<file path="config.mk">
export PLATFORM = ihp-sg13g2
export DESIGN_NAME = seq_detector_param
export DESIGN_NICKNAME = d
export VERILOG_FILES = /design/src/rtl/seq_det_pkg.sv /design/src/rtl/seq_det_piso.sv /design/src/rtl/seq_detector_param.sv
export SDC_FILE = /design/constraint.sdc
export NUM_CORES = 1
export LEC_CHECK = 0
export BUFFER_PORTS_ARGS = -buffer_cell sg13g2_buf_2
export CAP_MARGIN = 20
export CORE_MARGIN = 24
export CORE_UTILIZATION = 39
export CTS_BUF_LIST = sg13g2_buf_8
export CTS_CLUSTER_SIZE = 7
export DETAILED_ROUTE_END_ITERATION = 10
export HOLD_SLACK_MARGIN = 0.1
export PLACE_DENSITY_LB_ADDON = 0.2
export SLEW_MARGIN = 15
export SYNTH_ARGS = -nofsm -noshare
export SYNTH_HDL_FRONTEND = slang
export SYNTH_SLANG_ARGS = --single-unit
</file>
<file path="constraint.sdc">
create_clock -name clk_i -period 2.05 [get_ports clk_i]
set_input_delay 0.5125 -clock clk_i [delete_from_list [all_inputs] [get_ports clk_i]]
set_output_delay 0.5125 -clock clk_i [all_outputs]
set_load 0.02 [all_outputs]
</file>
<file path="src/rtl/seq_det_pkg.sv">
// Shared types and defaults for the serial pattern detector.
// Latency: n/a (declarations only).
// Backpressure: n/a.
package seq_det_pkg;

    // Scan controller states
    typedef enum logic [1:0] {
        IDLE  = 2'd0,
        SHIFT = 2'd1,
        DONE  = 2'd2
    } state_t;

    localparam int          DEF_WIDTH   = 8;
    localparam int          DEF_PAT_LEN = 5;
    localparam logic [4:0]  DEF_PATTERN = 5'b11011;

    // Counter width able to hold 0..width inclusive
    function automatic int cnt_width(input int width);
        return $clog2(width + 1);
    endfunction

endpackage

</file>
<file path="src/rtl/seq_det_piso.sv">
// Parallel-in serial-out word register, MSB first, with last-bit flag.
// Latency: bit_o reflects the current index combinationally; index advances on shift.
// Backpressure: shift is a plain enable; holding it low stalls the word in place.
module seq_det_piso #(
    parameter int WIDTH = 8
) (
    input  logic             clk_i,
    input  logic             rst,
    input  logic             load,
    input  logic             shift,
    input  logic [WIDTH-1:0] data,
    output logic             bit_o,
    output logic             last_o
);

    localparam int IDX_W = $clog2(WIDTH);

    logic [WIDTH-1:0] word_q;
    logic [IDX_W-1:0] idx_q;

    // Word capture on load; index walks from MSB down to 0 on each shift
    always_ff @(posedge clk_i) begin
        if (rst) begin
            word_q <= '0;
            idx_q  <= '0;
        end else if (load) begin
            word_q <= data;
            idx_q  <= IDX_W'(WIDTH - 1);
        end else if (shift && (idx_q != '0)) begin
            idx_q  <= idx_q - IDX_W'(1);
        end
    end

    assign bit_o  = word_q[idx_q];
    assign last_o = (idx_q == '0);

endmodule

</file>
<file path="src/rtl/seq_detector_param.sv">
// Serial pattern detector: scans a loaded word MSB first and counts PATTERN hits.
// Latency: bits consumed T+1..T+WIDTH after set_i at T; match_o one cycle after the completing bit; done_o at T+WIDTH+1.
// Backpressure: en_i low stalls the scan with all state held; set_i restarts at any time.
module seq_detector_param
    import seq_det_pkg::*;
#(
    parameter int                 WIDTH   = DEF_WIDTH,
    parameter int                 PAT_LEN = DEF_PAT_LEN,
    parameter logic [PAT_LEN-1:0] PATTERN = PAT_LEN'(DEF_PATTERN),
    parameter int                 OVERLAP = 1,
    localparam int                CNT_W   = cnt_width(WIDTH)
) (
    input  logic             clk_i,
    input  logic             rst_i,
    input  logic             set_i,
    input  logic             en_i,
    input  logic [WIDTH-1:0] data_i,
    output logic             busy_o,
    output logic             match_o,
    output logic             detect_o,
    output logic [CNT_W-1:0] match_cnt_o,
    output logic             done_o
);

    localparam int                FILL_W    = $clog2(PAT_LEN + 1);
    localparam logic [FILL_W-1:0] FILL_FULL = FILL_W'(PAT_LEN);

    if (WIDTH < 2 || WIDTH > 32) begin : g_bad_width
        $error("seq_detector_param: WIDTH must be in 2..32");
    end
    if (PAT_LEN < 1 || PAT_LEN > WIDTH) begin : g_bad_pat_len
        $error("seq_detector_param: PAT_LEN must be in 1..WIDTH");
    end

    state_t              state_q;
    logic [PAT_LEN-1:0]  hist_q;
    logic [FILL_W-1:0]   fill_q;
    logic [PAT_LEN:0]    hist_shift;
    logic [PAT_LEN-1:0]  hist_nxt;
    logic [FILL_W-1:0]   fill_nxt;
    logic                hit;
    logic                consume;
    logic                piso_bit;
    logic                piso_last;

    // A bit is taken only while scanning, enabled, and not being restarted
    assign consume = (state_q == SHIFT) && en_i && !set_i;

    seq_det_piso #(
        .WIDTH (WIDTH)
    ) u_piso (
        .clk_i  (clk_i),
        .rst    (rst_i),
        .load   (set_i),
        .shift  (consume),
        .data   (data_i),
        .bit_o  (piso_bit),
        .last_o (piso_last)
    );

    // Next history/fill if the current bit is consumed, and whether that completes the pattern
    always_comb begin
        hist_shift = {hist_q, piso_bit};
        hist_nxt   = hist_shift[PAT_LEN-1:0];
        fill_nxt   = (fill_q == FILL_FULL) ? fill_q : fill_q + FILL_W'(1);
        hit        = (fill_nxt == FILL_FULL) && (hist_nxt == PATTERN);
    end

    // Scan FSM with registered status outputs
    always_ff @(posedge clk_i) begin
        if (rst_i) begin
            state_q     <= IDLE;
            hist_q      <= '0;
            fill_q      <= '0;
            busy_o      <= 1'b0;
            match_o     <= 1'b0;
            detect_o    <= 1'b0;
            match_cnt_o <= '0;
            done_o      <= 1'b0;
        end else begin
            match_o <= 1'b0;
            done_o  <= 1'b0;
            if (set_i) begin
                state_q     <= SHIFT;
                hist_q      <= '0;
                fill_q      <= '0;
                busy_o      <= 1'b1;
                detect_o    <= 1'b0;
                match_cnt_o <= '0;
            end else begin
                case (state_q)
                    IDLE: begin
                        state_q <= IDLE;
                    end
                    SHIFT: begin
                        if (en_i) begin
                            hist_q <= hist_nxt;
                            // Non-overlapping mode forgets history once a match lands
                            fill_q <= (hit && (OVERLAP == 0)) ? '0 : fill_nxt;
                            if (hit) begin
                                match_o     <= 1'b1;
                                detect_o    <= 1'b1;
                                match_cnt_o <= match_cnt_o + CNT_W'(1);
                            end
                            if (piso_last) begin
                                state_q <= DONE;
                                busy_o  <= 1'b0;
                                done_o  <= 1'b1;
                            end
                        end
                    end
                    DONE: begin
                        state_q <= IDLE;
                    end
                    default: begin
                        state_q <= IDLE;
                    end
                endcase
            end
        end
    end

endmodule
</file>
<file path="ihp-sg13g2_excerpts/config.mk">
# Excerpt of ihp-sg13g2/config.mk
# A value set with ?= is a default, which the design's own settings replace.
export DONT_USE_CELLS += \
sg13g2_lgcp_1 \
sg13g2_sighold \
sg13g2_slgcp_1 \
sg13g2_dfrbp_2
export CORE_MARGIN ?= 17.5
export PLACE_DENSITY ?= 0.65
export MIN_ROUTING_LAYER    ?= Metal2
export MAX_ROUTING_LAYER    ?= Metal5
</file>
<file path="ihp-sg13g2_excerpts/tech.lef">
# Excerpt of ihp-sg13g2/lef/sg13g2_tech.lef
LAYER Metal2
  TYPE ROUTING ;
  DIRECTION VERTICAL ;
  PITCH 0.48 ;
  WIDTH 0.20 ;
END Metal2
LAYER Metal3
  TYPE ROUTING ;
  DIRECTION HORIZONTAL ;
  PITCH 0.42 ;
  WIDTH 0.20 ;
END Metal3
LAYER Metal4
  TYPE ROUTING ;
  DIRECTION VERTICAL ;
  PITCH 0.48 ;
  WIDTH 0.20 ;
END Metal4
LAYER Metal5
  TYPE ROUTING ;
  DIRECTION HORIZONTAL ;
  PITCH 0.42 ;
  WIDTH 0.20 ;
END Metal5
# Excerpt of ihp-sg13g2/lef/sg13g2_stdcell.lef
SITE CoreSite
  CLASS CORE ;
  SIZE 0.48 BY 3.78 ;
END CoreSite
</file>
<file path="ihp-sg13g2_excerpts/setRC.tcl">
# Excerpt of ihp-sg13g2/setRC.tcl
# Resistance in kohm and capacitance in pF, per um of wire. Final timing uses extracted values instead.
set_layer_rc -layer Metal2 -resistance 2.53519E-03 -capacitance 1.69121E-04
set_layer_rc -layer Metal3 -resistance 1.54329E-03 -capacitance 1.82832E-04
set_layer_rc -layer Metal4 -resistance 6.31424E-04 -capacitance 1.66454E-04
set_layer_rc -layer Metal5 -resistance 6.84051E-04 -capacitance 8.57431E-05
set_wire_rc -signal -resistance 2.07259E-03 -capacitance 1.73072E-04
set_wire_rc -clock -resistance 2.48603E-03 -capacitance 1.44812E-04
</file>
<file path="ihp-sg13g2_excerpts/cells.lib">
/* Excerpt of the cell library that the flow read, with its values unchanged. It holds, for a
   selection of cell families, the type with the most instances after synthesis of the first run. It
   also covers part of the worst setup path after layout of the first run. Delay tables are given
   for some arcs of that path, cut to the rows and columns near its slews and loads. The other
   tables are samples, cut to their first index points. Everything else is left out. */
/* ihp-sg13g2/lib/sg13g2_stdcell_typ_1p20V_25C.lib */
library (sg13g2_stdcell_typ_1p20V_25C) {
  delay_model : table_lookup;
  capacitive_load_unit (1,pf);
  leakage_power_unit : "1pW";
  time_unit : "1ns";
  voltage_unit : "1V";
  nom_temperature : 25;
  nom_voltage : 1.2;
  operating_conditions (sg13g2_stdcell_typ_1p20V_25C) {
    process : 1;
    temperature : 25;
    voltage : 1.2;
  }
  lu_table_template (TIMING_DELAY_7x7ds1) {
    variable_1 : input_net_transition;
    variable_2 : total_output_net_capacitance;
  }
  power_lut_template (passive_POWER_7x1ds1) {
    variable_1 : input_transition_time;
  }
  cell (sg13g2_a21oi_1) {
    area : 9.072;
    cell_leakage_power : 114.477;
    pin (Y) {
      direction : "output";
      function : "!((A1*A2)+B1)";
      timing () {
        related_pin : "A2";
        timing_sense : negative_unate;
        timing_type : combinational;
        cell_rise (TIMING_DELAY_7x7ds1) {
          index_1 ("0.0186, 0.0966");
          index_2 ("0.001, 0.0234, 0.039");
          values ( \
            "0.0549455, 0.186451, 0.276798", \
            "0.0831245, 0.219637, 0.310125" \
          );
        }
      }
    }
    pin (A1) {
      direction : "input";
      capacitance : 0.00301392;
    }
    pin (A2) {
      direction : "input";
      capacitance : 0.00304949;
    }
    pin (B1) {
      direction : "input";
      capacitance : 0.00287829;
    }
  }
  cell (sg13g2_buf_2) {
    area : 9.072;
    pin (X) {
      direction : "output";
      function : "A";
      timing () {
        related_pin : "A";
        timing_sense : positive_unate;
        timing_type : combinational;
        cell_rise (TIMING_DELAY_7x7ds1) {
          index_1 ("0.0186, 0.0966");
          index_2 ("0.001, 0.0468");
          values ( \
            "0.0560683, 0.126202", \
            "0.0935084, 0.164723" \
          );
        }
      }
    }
    pin (A) {
      direction : "input";
      capacitance : 0.00261926;
    }
  }
  cell (sg13g2_dfrbpq_1) {
    area : 48.9888;
    cell_leakage_power : 510.516;
    pin (Q) {
      direction : "output";
      function : "IQ";
    }
    pin (CLK) {
      direction : "input";
      capacitance : 0.00276968;
      internal_power () {
        rise_power (passive_POWER_7x1ds1) {
          index_1 ("0.0186, 0.0966, 0.174");
          values ( \
            "0.0110468, 0.0106605, 0.0106869" \
          );
        }
      }
    }
    pin (D) {
      direction : "input";
      capacitance : 0.00141962;
    }
    pin (RESET_B) {
      direction : "input";
      capacitance : 0.00508666;
    }
    ff (IQ,IQN) {
      clear : "RESET_B'";
      clocked_on : "CLK";
      next_state : "D";
    }
  }
  cell (sg13g2_nand2_1) {
    area : 7.2576;
    cell_leakage_power : 81.2456;
    pin (Y) {
      direction : "output";
      function : "!(A*B)";
    }
    pin (A) {
      direction : "input";
      capacitance : 0.00288593;
    }
    pin (B) {
      direction : "input";
      capacitance : 0.00297812;
    }
  }
  cell (sg13g2_nand3b_1) {
    area : 12.7008;
    pin (Y) {
      direction : "output";
      function : "!(!A_N*B*C)";
      timing () {
        related_pin : "B";
        timing_sense : negative_unate;
        timing_type : combinational;
        cell_fall (TIMING_DELAY_7x7ds1) {
          index_1 ("0.0186, 0.0966");
          index_2 ("0.0234, 0.039, 0.0648");
          values ( \
            "0.19242, 0.285745, 0.439816", \
            "0.225939, 0.319727, 0.47418" \
          );
        }
      }
    }
    pin (A_N) {
      direction : "input";
      capacitance : 0.00222256;
    }
    pin (B) {
      direction : "input";
      capacitance : 0.00297309;
    }
    pin (C) {
      direction : "input";
      capacitance : 0.00298984;
    }
  }
  cell (sg13g2_nand4_1) {
    area : 10.8864;
    pin (Y) {
      direction : "output";
      function : "!(A*B*C*D)";
      timing () {
        related_pin : "D";
        timing_sense : negative_unate;
        timing_type : combinational;
        cell_fall (TIMING_DELAY_7x7ds1) {
          index_1 ("0.0966, 0.174");
          index_2 ("0.001, 0.0234");
          values ( \
            "0.108794, 0.289985", \
            "0.1265, 0.313436" \
          );
        }
      }
    }
    pin (A) {
      direction : "input";
      capacitance : 0.00287103;
    }
    pin (B) {
      direction : "input";
      capacitance : 0.00301034;
    }
    pin (C) {
      direction : "input";
      capacitance : 0.00302907;
    }
    pin (D) {
      direction : "input";
      capacitance : 0.00299934;
    }
  }
  cell (sg13g2_nor4_2) {
    area : 21.7728;
    pin (Y) {
      direction : "output";
      function : "!(A+B+C+D)";
      timing () {
        related_pin : "A";
        timing_sense : negative_unate;
        timing_type : combinational;
        cell_rise (TIMING_DELAY_7x7ds1) {
          index_1 ("0.0966, 0.174, 0.3294");
          index_2 ("0.001, 0.0468");
          values ( \
            "0.13666, 0.41212", \
            "0.153314, 0.431654", \
            "0.175937, 0.465974" \
          );
        }
      }
    }
    pin (A) {
      direction : "input";
      capacitance : 0.00575888;
    }
    pin (B) {
      direction : "input";
      capacitance : 0.00571716;
    }
    pin (C) {
      direction : "input";
      capacitance : 0.00567206;
    }
    pin (D) {
      direction : "input";
      capacitance : 0.00553397;
    }
  }
  cell (sg13g2_or3_1) {
    area : 12.7008;
    pin (X) {
      direction : "output";
      function : "(A+B+C)";
      timing () {
        related_pin : "C";
        timing_sense : positive_unate;
        timing_type : combinational;
        cell_fall (TIMING_DELAY_7x7ds1) {
          index_1 ("0.0966, 0.174");
          index_2 ("0.001, 0.0234");
          values ( \
            "0.141305, 0.216676", \
            "0.164365, 0.241043" \
          );
        }
      }
    }
    pin (A) {
      direction : "input";
      capacitance : 0.00259423;
    }
    pin (B) {
      direction : "input";
      capacitance : 0.00252763;
    }
    pin (C) {
      direction : "input";
      capacitance : 0.00240308;
    }
  }
}
</file>
The excerpt's cells in the synthesized netlist of the first run
Cells by type: dfrbpq_1 (number 28, area of all instances 1371.7 µm²); a21oi_1 (number 21, area of all instances 190.5 µm²); nand2_1 (number 19, area of all instances 137.9 µm²); nand3b_1 (number 2, area of all instances 25.4 µm²); or3_1 (number 2, area of all instances 25.4 µm²); nor4_2 (number 1, area of all instances 21.8 µm²); nand4_1 (number 1, area of all instances 10.9 µm²); other types (21) (number 70, area of all instances 678.5 µm²); total (number 144, area of all instances 2462.1 µm²).

Slew, load and delay along the final worst setup path of the first run
Loads are pin plus wire capacitance. Wire resistance can move a delay away from a plain table lookup.

Kind: input-to-reg. Arrival at the input port: 0.5125 ns.

Arc by arc: buf_2 (arc A->X, transitions rise->rise, input wire delay 0.0001 ns, input transition 0.0001 ns, load 0.0124 pF, arc delay 0.0646 ns); nand3b_1 (arc B->Y, transitions rise->fall, input wire delay 0.0001 ns, input transition 0.0352 ns, load 0.0311 pF, arc delay 0.2456 ns); nor4_2 (arc A->Y, transitions fall->rise, input wire delay 0.0002 ns, input transition 0.2732 ns, load 0.0112 pF, arc delay 0.2317 ns); nand4_1 (arc D->Y, transitions rise->fall, input wire delay 0.0000 ns, input transition 0.1667 ns, load 0.0074 pF, arc delay 0.1785 ns); or3_1 (arc C->X, transitions fall->fall, input wire delay 0.0000 ns, input transition 0.1252 ns, load 0.0043 pF, arc delay 0.1608 ns); a21oi_1 (arc A2->Y, transitions fall->rise, input wire delay 0.0000 ns, input transition 0.0385 ns, load 0.0020 pF, arc delay 0.0679 ns).

Data arrival time: 1.4622 ns. Required time: 2.0684 ns. Path slack: 0.6062 ns.

==> impl_metrics.toml, run 1 <==
[timing]
rsz0062_at_grt = "false"
fin_ws_ns = 0.606
maxSlewViolCount = 0
setup_viol = 0
hold_viol = 0
period_minus_slack_ns = 1.44
fin_skew_ns = 0.00119
worstMarginPinSlew_ns = 0.273
finalCritPeriodShare_pct = 70.4
timing.fmax_ghz = 0.693
slew_headroom_pct = 89.1
drv_fanout = 0
fin_setup_tns_ns = 0

[worst_setup_path]
cp_data_required_time_ns = 2.07
end_kind = "flop"
crit_start = "en_i"
r2r_end = "match_cnt_o[3]"
regToRegSetupSlack_ns = 0.85
cp_max_fo = 7
start_kind = "primary input"
reg2reg_from = "state_q[1]"
rr_worst_depth = 5
critical_path_class = "primary input to flop"
crit_end = "match_cnt_o[3]"
critPathArrivalTime_ns = 1.46

[cts]
cts_tree = "done"
cts_resized = 0
cts_buffers = 5
path_clk_slew_ns = 0.03
cts_buffer_depth = 2
root_buffer = "buf_8"
postCtsSetupBuffers = 0
worstSkewPairLatency_ns = 0.14
hold_buffers = 0
htree_levels = 2
cts.sinks = 28

[placement]
io_buffers = 19
gp_congestion = 0.483
dp_hpwl_mm = 3.15
post-place-ws_ns = 0.468

[route]
dr_wl_metal4_microns = 65
dr.pass1.iters = 4
wl_mm = 4.06
vias = 1051
drc = 0
drt_iter0_markers = 46
avgRoutedWirePerCell_microns = 20.9
routed_via_density = 5.42
detail-route-antenna-nets = 0
wl_metal3_mm = 1.63
drt-metal2-wl_mm = 2.36

[power_and_ir_drop]
peakVddDrop_v = 0.00193
power_density_nw_per_um2 = 387
leakage_nw = 202
clockPowerShare_pct = 27.1
power_switching_uw = 170
swShare_pct = 15.0
p_seq_share_pct = 67.5
p_int_uw = 964
combPwrFrac_pct = 5.4

[floorplan]
fp.coreArea_sq_um = 5990
chipWidth_microns = 127
floorplan.rows = 20
start_util_pct = 41.1
taps = 0
ioPinCount = 20
die-area_sq_um = 16200
die_h_microns = 127

[logic_synthesis]
syn_inst = 144
synth_comb_area_leader = "simple AND/OR/NAND/NOR gates"
synthMuxAreaShare_pct = 3.68
ys_seq_area_share_pct = 55.7
synth_compound_area_share_pct = 11.9
synth_top_area_share_pct = 55.7
yosysMostFrequentCell = "dfrbpq_1"
netlist_area_sq_um = 2460
ys_ff_latch = 28
synth_top_area_cell = "dfrbpq_1"
synth_warnings = 1
synth-simple-area-share_pct = 23.4
synth_common_cells = "dfrbpq_1, a21oi_1, nand2_1"
avgSynthCellArea_sq_um = 17.1
synth_xor_xnor_area_share_pct = 1.18
ys_types = 28
ys.flop_type = "dfrbpq_1"
synth_area_leaders = "dfrbpq_1, a21oi_1, nand2_1, nand2b_1, mux2_1"

[min_path]
hp-start = "hist_q[3]"
hp-class = "flop to flop"
whs_path_depth = 2

[finish]
nNetsFinal = 208
insertedDiodeCount = 0
multi_input_area_sq_um = 989
final_layout_size_suffix_gt1_share_pct = 13.9
seqCellArea_sq_um = 1370
nFillCells = 363
syn_to_final_growth_pct = 18.9

[run]
drv_cap = 0

[status]
status = "finished, final reports clean"

[grt]
grt-ovfl-total = 0
grt_pass1_vias = 1112
grt_first_pass_wirelength_mm = 6.80
antenna_found_initial = 0
grt.total_usage_pct = 3.79
grt_max_degree = 9
[per-stage QoR]
| stage | cell area [sq um] | power (mW) | util (%) | hold WS (ns) | instances |
|---|---|---|---|---|---|
| finish | 2930 | 1.13 | 48.9 | 0.303 | 194 |
| global route | 2930 | 1.17 | 48.9 | 0.310 | 194 |
| CTS | 2930 | 1.14 | 48.9 | 0.302 | 194 |
| detailed placement | 2810 | 0.833 | 46.9 | 0.292 | 189 |
| global placement | 2810 | 0.831 | 46.9 | 0.286 | 189 |
| floorplan | 2660 | 0.815 | - | 0.275 | 171 |
[area by class of cell]
class                           count  share of cell area [%]
Sequential cell                    28                    46.9
Timing Repair Buffer               26                    7.63
Multi-Input combinational cell    103                    33.8
Inverter                            4                   0.744
Clock buffer                        5                    4.03
Tie cell                           28                    6.94
[registers in the layout (all words and copies together) (netlist names)]
register,count
u_piso.word_q,8
match_cnt_o,4
fill_q,3
hist_q,4
state_q,2
detect_o,1
busy_o,1
match_o,1
u_piso.idx_q,3
done_o,1
[how the worst min path moves through the flow]
stage | to | slack (ns)
2_1_floorplan | u_piso.word_q[7] | 0.28
3_3_place_gp | hist_q[3] | 0.29
3_5_place_dp | hist_q[3] | 0.29
4_1_cts | hist_q[3] | 0.30
5_1_grt | hist_q[3] | 0.31
6_report | hist_q[3] | 0.30
[routing by layer]
| layer | share of wire, % | GRT usage (%) |
|---|---|---|
| Metal5 | 0 | 0 |
| Metal4 | 1.6 | 0 |
| Metal3 | 40 | 5.92 |
| Metal2 | 58 | 9.69 |
[placed cells by master (no fill, tap or decap), drive strengths merged]
| master | instances |
|---|---|
| buf | 31 |
| dfrbpq | 28 |
| tiehi | 28 |
| a21oi | 22 |
| nand2 | 19 |
| nor2 | 12 |
| nand2b | 11 |
| and2 | 6 |
| o21ai | 6 |
| mux2 | 5 |
| inv | 4 |
| nor2b | 3 |
| or3 | 3 |
| nand3b | 2 |
| nor3 | 2 |
| a22oi | 2 |
| nand3 | 2 |
| nor4 | 2 |
| or2 | 1 |
| or4 | 1 |
| a21o | 1 |
| nand4 | 1 |
| xor2 | 1 |
| xnor2 | 1 |
[cell families (layout without fill, tap and decap cells)]
logic type,after synthesis,in the layout
buffers and inverters,12,35
other,1,28
muxes,5,5
and+or+nand+nor,65,65
AOI/OAI and AO/OA,31,31
DFF,28,28
xor gates and xnor gates,2,2
[critical path: stages]
cell,delay (ns)
buf_2,0.06
nand3b_1,0.25
nor4_2,0.23
nand4_1,0.18
or3_1,0.16
a21oi_1,0.07
[power by group through the flow]
stage               combinational, mW  sequential, mW  clock [mW]
floorplan                      0.0452           0.770           0
global placement               0.0593           0.772           0
detailed placement             0.0610           0.772           0
CTS                            0.0613           0.765       0.316
global route                   0.0703           0.766       0.336
finish                         0.0616           0.765       0.307
Note: power is estimated with default switching activity, not from simulation.
==> run 2: changes to the inputs <==
- ABC_AREA: not set -> 1
- clock period: 2.05 -> 1.3 ns (I/O delays scaled with it)
==> impl_metrics.toml, run 2 <==
[power_and_ir_drop]
leakage_nw = 176
p_int_mw = 1.52
combPwrFrac_pct = 5.6
power_density_nw_per_um2 = 626
clockPowerShare_pct = 26.7
power_switching_uw = 271
p_seq_share_pct = 67.7
swShare_pct = 15.1
peakVddDrop_v = 0.00738

[timing]
period_minus_slack_ns = 1.10
hold_viol = 0
setup_viol = 0
worstMarginPinSlew_ns = 0.181
drv_fanout = 0
timing.fmax_ghz = 0.907
fin_ws_ns = 0.198
finalCritPeriodShare_pct = 84.8
slew_headroom_pct = 92.8
rsz0062_at_grt = "false"
maxSlewViolCount = 0
fin_skew_ns = 0.00154
fin_setup_tns_ns = 0

[finish]
nFillCells = 354
final_layout_size_suffix_gt1_share_pct = 15.9
design_area_sq_um = 2860
max_flop_register = "u_piso.word_q"
syn_to_final_growth_pct = 20.8
final_cell_mix = "dfrbpq_1, tiehi, nand2_1"
largest_reg_flops = 8
insertedDiodeCount = 0
top_regs = "u_piso.word_q (8), hist_q (4), match_cnt_o (4)"
nNetsFinal = 215

[route]
detail-route-antenna-nets = 0
dr.pass1.iters = 4
routed_via_density = 5.08
vias = 1021
wl_mm = 3.80
drt_iter0_markers = 74
drc = 0
avgRoutedWirePerCell_microns = 18.9

[placement]
dp_hpwl_mm = 3.03
io_buffers = 19
post-place-ws_ns = 0.0837
gp_congestion = 0.478
dpl_cell_area_sq_um = 2740

[floorplan]
fp.coreArea_sq_um = 5580
start_util_pct = 42.4
taps = 0
die_h_microns = 126
floorplan.rows = 19
die-area_sq_um = 15900
ioPinCount = 20
chipWidth_microns = 126

[worst_setup_path]
critical_path_class = "flop to flop"
regToRegSetupSlack_ns = 0.20
cp_data_required_time_ns = 1.32
end_kind = "flop"
start_kind = "flop"
critPathArrivalTime_ns = 1.12
cp_max_fo = 7

[logic_synthesis]
ys.flop_type = "dfrbpq_1"
synth_warnings = 1
ys_seq_area_share_pct = 57.9
netlist_area_sq_um = 2370
ys_ff_latch = 28
ys_types = 22
synth_common_cells = "dfrbpq_1, nand2_1, a21oi_1"
synth_top_area_cell = "dfrbpq_1"
syn_inst = 150
yosysMostFrequentCell = "dfrbpq_1"
synth_top_area_share_pct = 57.9
synth_area_leaders = "dfrbpq_1, a21oi_1, nand2_1, nor2_1, o21ai_1"
avgSynthCellArea_sq_um = 15.8

[min_path]
hp-class = "flop to flop"

[run]
drv_cap = 0

[grt]
grt_max_degree = 9
antenna_found_initial = 0
grt_first_pass_wirelength_mm = 6.36
grt.total_usage_pct = 3.64
grt-ovfl-total = 0
grt_pass1_vias = 1063

[cts]
htree_levels = 2
worstSkewPairLatency_ns = 0.14
postCtsSetupBuffers = 0
path_clk_slew_ns = 0.03
cts_tree = "done"
cts.sinks = 28
cts_buffers = 5
cts_buffer_depth = 2
root_buffer = "buf_8"

[status]
status = "finished, final reports clean"
run 2: cell count changes in the layout (fill, tap and decap cells not counted), moves of 5 or more:
cell | previous run | this run
inv_1 | 4 | 16
nand2b_1 | 11 | 3
and2_1 | 6 | 0
o21ai_1 | 6 | 15
mux2_1 | 5 | 0
nor2_1 | 12 | 19
run 2: cell families after synthesis:
logic type,synth area share [%]
AOI/OAI and AO/OA,14.6
xor gates and xnor gates,0.613
buffers and inverters,5.67
DFF,57.9
other,0.307
and+or+nand+nor,20.9
run 2: worst paths after layout:
| kind | cells after the start | start | end |
|---|---|---|---|
| hold reg to reg | 2 | hist_q[3] | hist_q[3] |
| setup / recovery | 10 | u_piso.idx_q[2] | match_cnt_o[1] |
| hold / removal | 2 | hist_q[3] | hist_q[3] |
| setup reg to reg | 10 | u_piso.idx_q[2] | match_cnt_o[1] |
run 2: timing repair:
item / CTS / global route
setup endpoints to repair: 0 / 1
gates resized for setup: 0 / 1
hold endpoints to repair: 0 / 0
hold buffers: 0 / 0
run 2: worst max-delay path, stage by stage, from the launching register on:
cell	delay, ns
dfrbpq_1	0.24
inv_1	0.10
nand2_1	0.05
nand3_1	0.07
nand2_1	0.04
nand2_1	0.05
nand2_1	0.08
nand2_1	0.15
nor2_1	0.09
nor2_1	0.05
nor2_1	0.06
run 2: per-layer routing:
metal   routed length [microns]  vias up  track usage (%)
Metal2                     2020      421             9.31
Metal1                        -      583                -
Metal3                     1670       17             5.66
Metal4                      104        0                0
Metal5                        0        -                0
run 2: power by group through the flow:
stage	combinational (mW)	clock, mW	sequential (mW)
4_1_cts	0.0990	0.496	1.21
5_1_grt	0.115	0.531	1.21
3_5_place_dp	0.0986	0	1.22
3_3_place_gp	0.0961	0	1.22
2_1_floorplan	0.0673	0	1.22
6_report	0.0995	0.478	1.21
run 2: layout make-up:
class,count,area (sq um),area share [%]
multi-input cells,99,862,30.1
repair buffers,22,194,6.79
flip-flops and latches,28,1370,47.9
tie cells,28,203,7.10
inverters,19,112,3.93
clock buffers,5,118,4.12
run 2: per-stage QoR:
step                hold WS [ns]  instances  util [%]  power, mW
CTS                        0.288        201      51.1       1.81
finish                     0.285        201      51.2       1.79
global route               0.305        201      51.2       1.86
global placement           0.283        196      49.0       1.32
floorplan                  0.265        177         -       1.29
detailed placement         0.279        196      49.0       1.32
==> run 3: changes to the inputs <==
- clock period: 1.3 -> 1 ns (I/O delays scaled with it)
==> impl_metrics.toml, run 3 (same netlist as run 2, synthesis figures left out) <==
[run]
drv_cap = 0

[cts]
root_buffer = "buf_8"
cts_tree = "done"
cts.sinks = 28
path_clk_slew_ns = 0.03
worstSkewPairLatency_ns = 0.14
cts_buffer_depth = 2
cts_buffers = 5
htree_levels = 2

[worst_setup_path]
slowest_delay_ns = 0.19
critical_path_class = "flop to flop"
crit_chain = "inv_2 > nand4_1 > nor3_2 > buf_1 > nand3_1 > nand2b_1 > nor2b_1"
start_kind = "flop"
critPathArrivalTime_ns = 0.97
cp_slowest_cell = "dfrbpq_2"
cp_data_required_time_ns = 1.02
cp_max_fo = 3
regToRegSetupSlack_ns = 0.05
rr_worst_depth = 7
end_kind = "flop"

[grt]
grt_first_pass_wirelength_mm = 6.38
grt.total_usage_pct = 3.65
grt_pass1_vias = 1125
grt-ovfl-total = 0
grt_max_degree = 9
antenna_found_initial = 0

[power_and_ir_drop]
clockPowerShare_pct = 26.4
swShare_pct = 15.2
p_seq_share_pct = 67.3
power_density_nw_per_um2 = 781
combPwrFrac_pct = 6.4
leakage_nw = 169
peakVddDrop_v = 0.00921
p_int_mw = 1.99
power_switching_uw = 356

[floorplan]
fp.coreArea_sq_um = 5580
floorplan.rows = 19
taps = 0
chipWidth_microns = 126
ioPinCount = 20
die_h_microns = 126
start_util_pct = 42.4
die-area_sq_um = 15900

[timing]
fin_skew_ns = 0.00115
maxSlewViolCount = 0
drv_fanout = 0
period_minus_slack_ns = 0.949
fin_setup_tns_ns = 0
finalCritPeriodShare_pct = 94.9
setup_viol = 0
worstMarginPinSlew_ns = 0.161
timing.fmax_ghz = 1.05
slew_headroom_pct = 93.6
rsz0062_at_grt = "true"
hold_viol = 0

[finish]
largest_reg_flops = 8
final_cell_mix = "tiehi, dfrbpq_1, buf_2"
syn_to_final_growth_pct = 26.7
utilization_pct = 53.7
max_flop_register = "u_piso.word_q"
design_area_sq_um = 3000
nNetsFinal = 228
insertedDiodeCount = 0
final_layout_size_suffix_gt1_share_pct = 22.4
nFillCells = 339
top_regs = "u_piso.word_q (8), hist_q (4), match_cnt_o (4)"
fin_cells = 214
layout.cells.most_common = "tiehi"

[min_path]
hp-class = "primary input to flop"
whs_path_depth = 3

[route]
drc = 0
avgRoutedWirePerCell_microns = 18.5
dr.pass1.iters = 4
detail-route-antenna-nets = 0
wl_mm = 3.95
routed_via_density = 5.11
vias = 1093
drt_iter0_markers = 39

[placement]
dp_cells = 205
io_buffers = 19
gp_congestion = 0.477
dp_hpwl_mm = 3.03
dpl_cell_area_sq_um = 2810

[status]
status = "finished, final reports clean"
==> run 3: cell types whose count changed in the layout (fill, tap and decap cells not counted), moves of 3 or more <==
cell | previous run | this run
buf_1 | 3 | 13
nand2_1 | 22 | 17
nand2_2 | 1 | 6
buf_2 | 19 | 22
dfrbpq_1 | 28 | 25
dfrbpq_2 | 0 | 3
==> run 3: metal layers <==
metal | GRT usage, % | routed length (microns) | vias to the layer above
Metal2 | 9.20 | 2190 | 475
Metal3 | 5.79 | 1730 | 6
Metal4 | 0 | 36 | 0
Metal1 | - | - | 612
Metal5 | 0 | 0 | -
==> run 3: worst max-delay path: cells and delay by family, from the launching register on <==
kind                   cells  cell delay (ns)
buffers and inverters      2             0.15
flip-flops                 1             0.19
AND/OR/NAND/NOR            5             0.49
==> run 3: timing repair <==
item	in CTS	in global routing
hold buffers	0	0
resized for setup	4	10
setup buffers	0	5
pin swaps	0	3
gates cloned	0	0
setup endpoints to repair	5	7
==> run 3: path summary, 6_finish.rpt <==
check / startpoint / endpoint
max: hist_q[1] / match_cnt_o[3]
min reg2reg: hist_q[3] / hist_q[3]
min: data_i[1] / u_piso.word_q[1]
max reg2reg: hist_q[1] / match_cnt_o[3]
==> run 3: power by group through the flow <==
stage | Clock (mW) | Sequential [mW] | Combinational (mW)
finish | 0.618 | 1.58 | 0.149
global route | 0.680 | 1.58 | 0.174
CTS | 0.640 | 1.58 | 0.137
detailed placement | 0 | 1.59 | 0.134
global placement | 0 | 1.59 | 0.132
floorplan | 0 | 1.59 | 0.0875
==> run 3: area by class of cell <==
type,instances,area [sq um],share of cell area (%)
sequential,28,1380,45.9
timing repair buffer,35,294,9.79
clock buffer,5,118,3.93
tie,28,203,6.77
inverter,19,114,3.81
multi-input combinational,99,894,29.8
==> run 3: through the flow <==
stage / power [mW] / setup slack [ns] / hold slack (ns)
6_report: 2.34 / 0.0511 / 0.275
5_1_grt: 2.43 / -0.0517 / 0.269
4_1_cts: 2.35 / 0.0130 / 0.268
3_5_place_dp: 1.72 / -0.0898 / 0.285
3_3_place_gp: 1.72 / -0.0583 / 0.283
2_1_floorplan: 1.67 / 0.0846 / 0.265
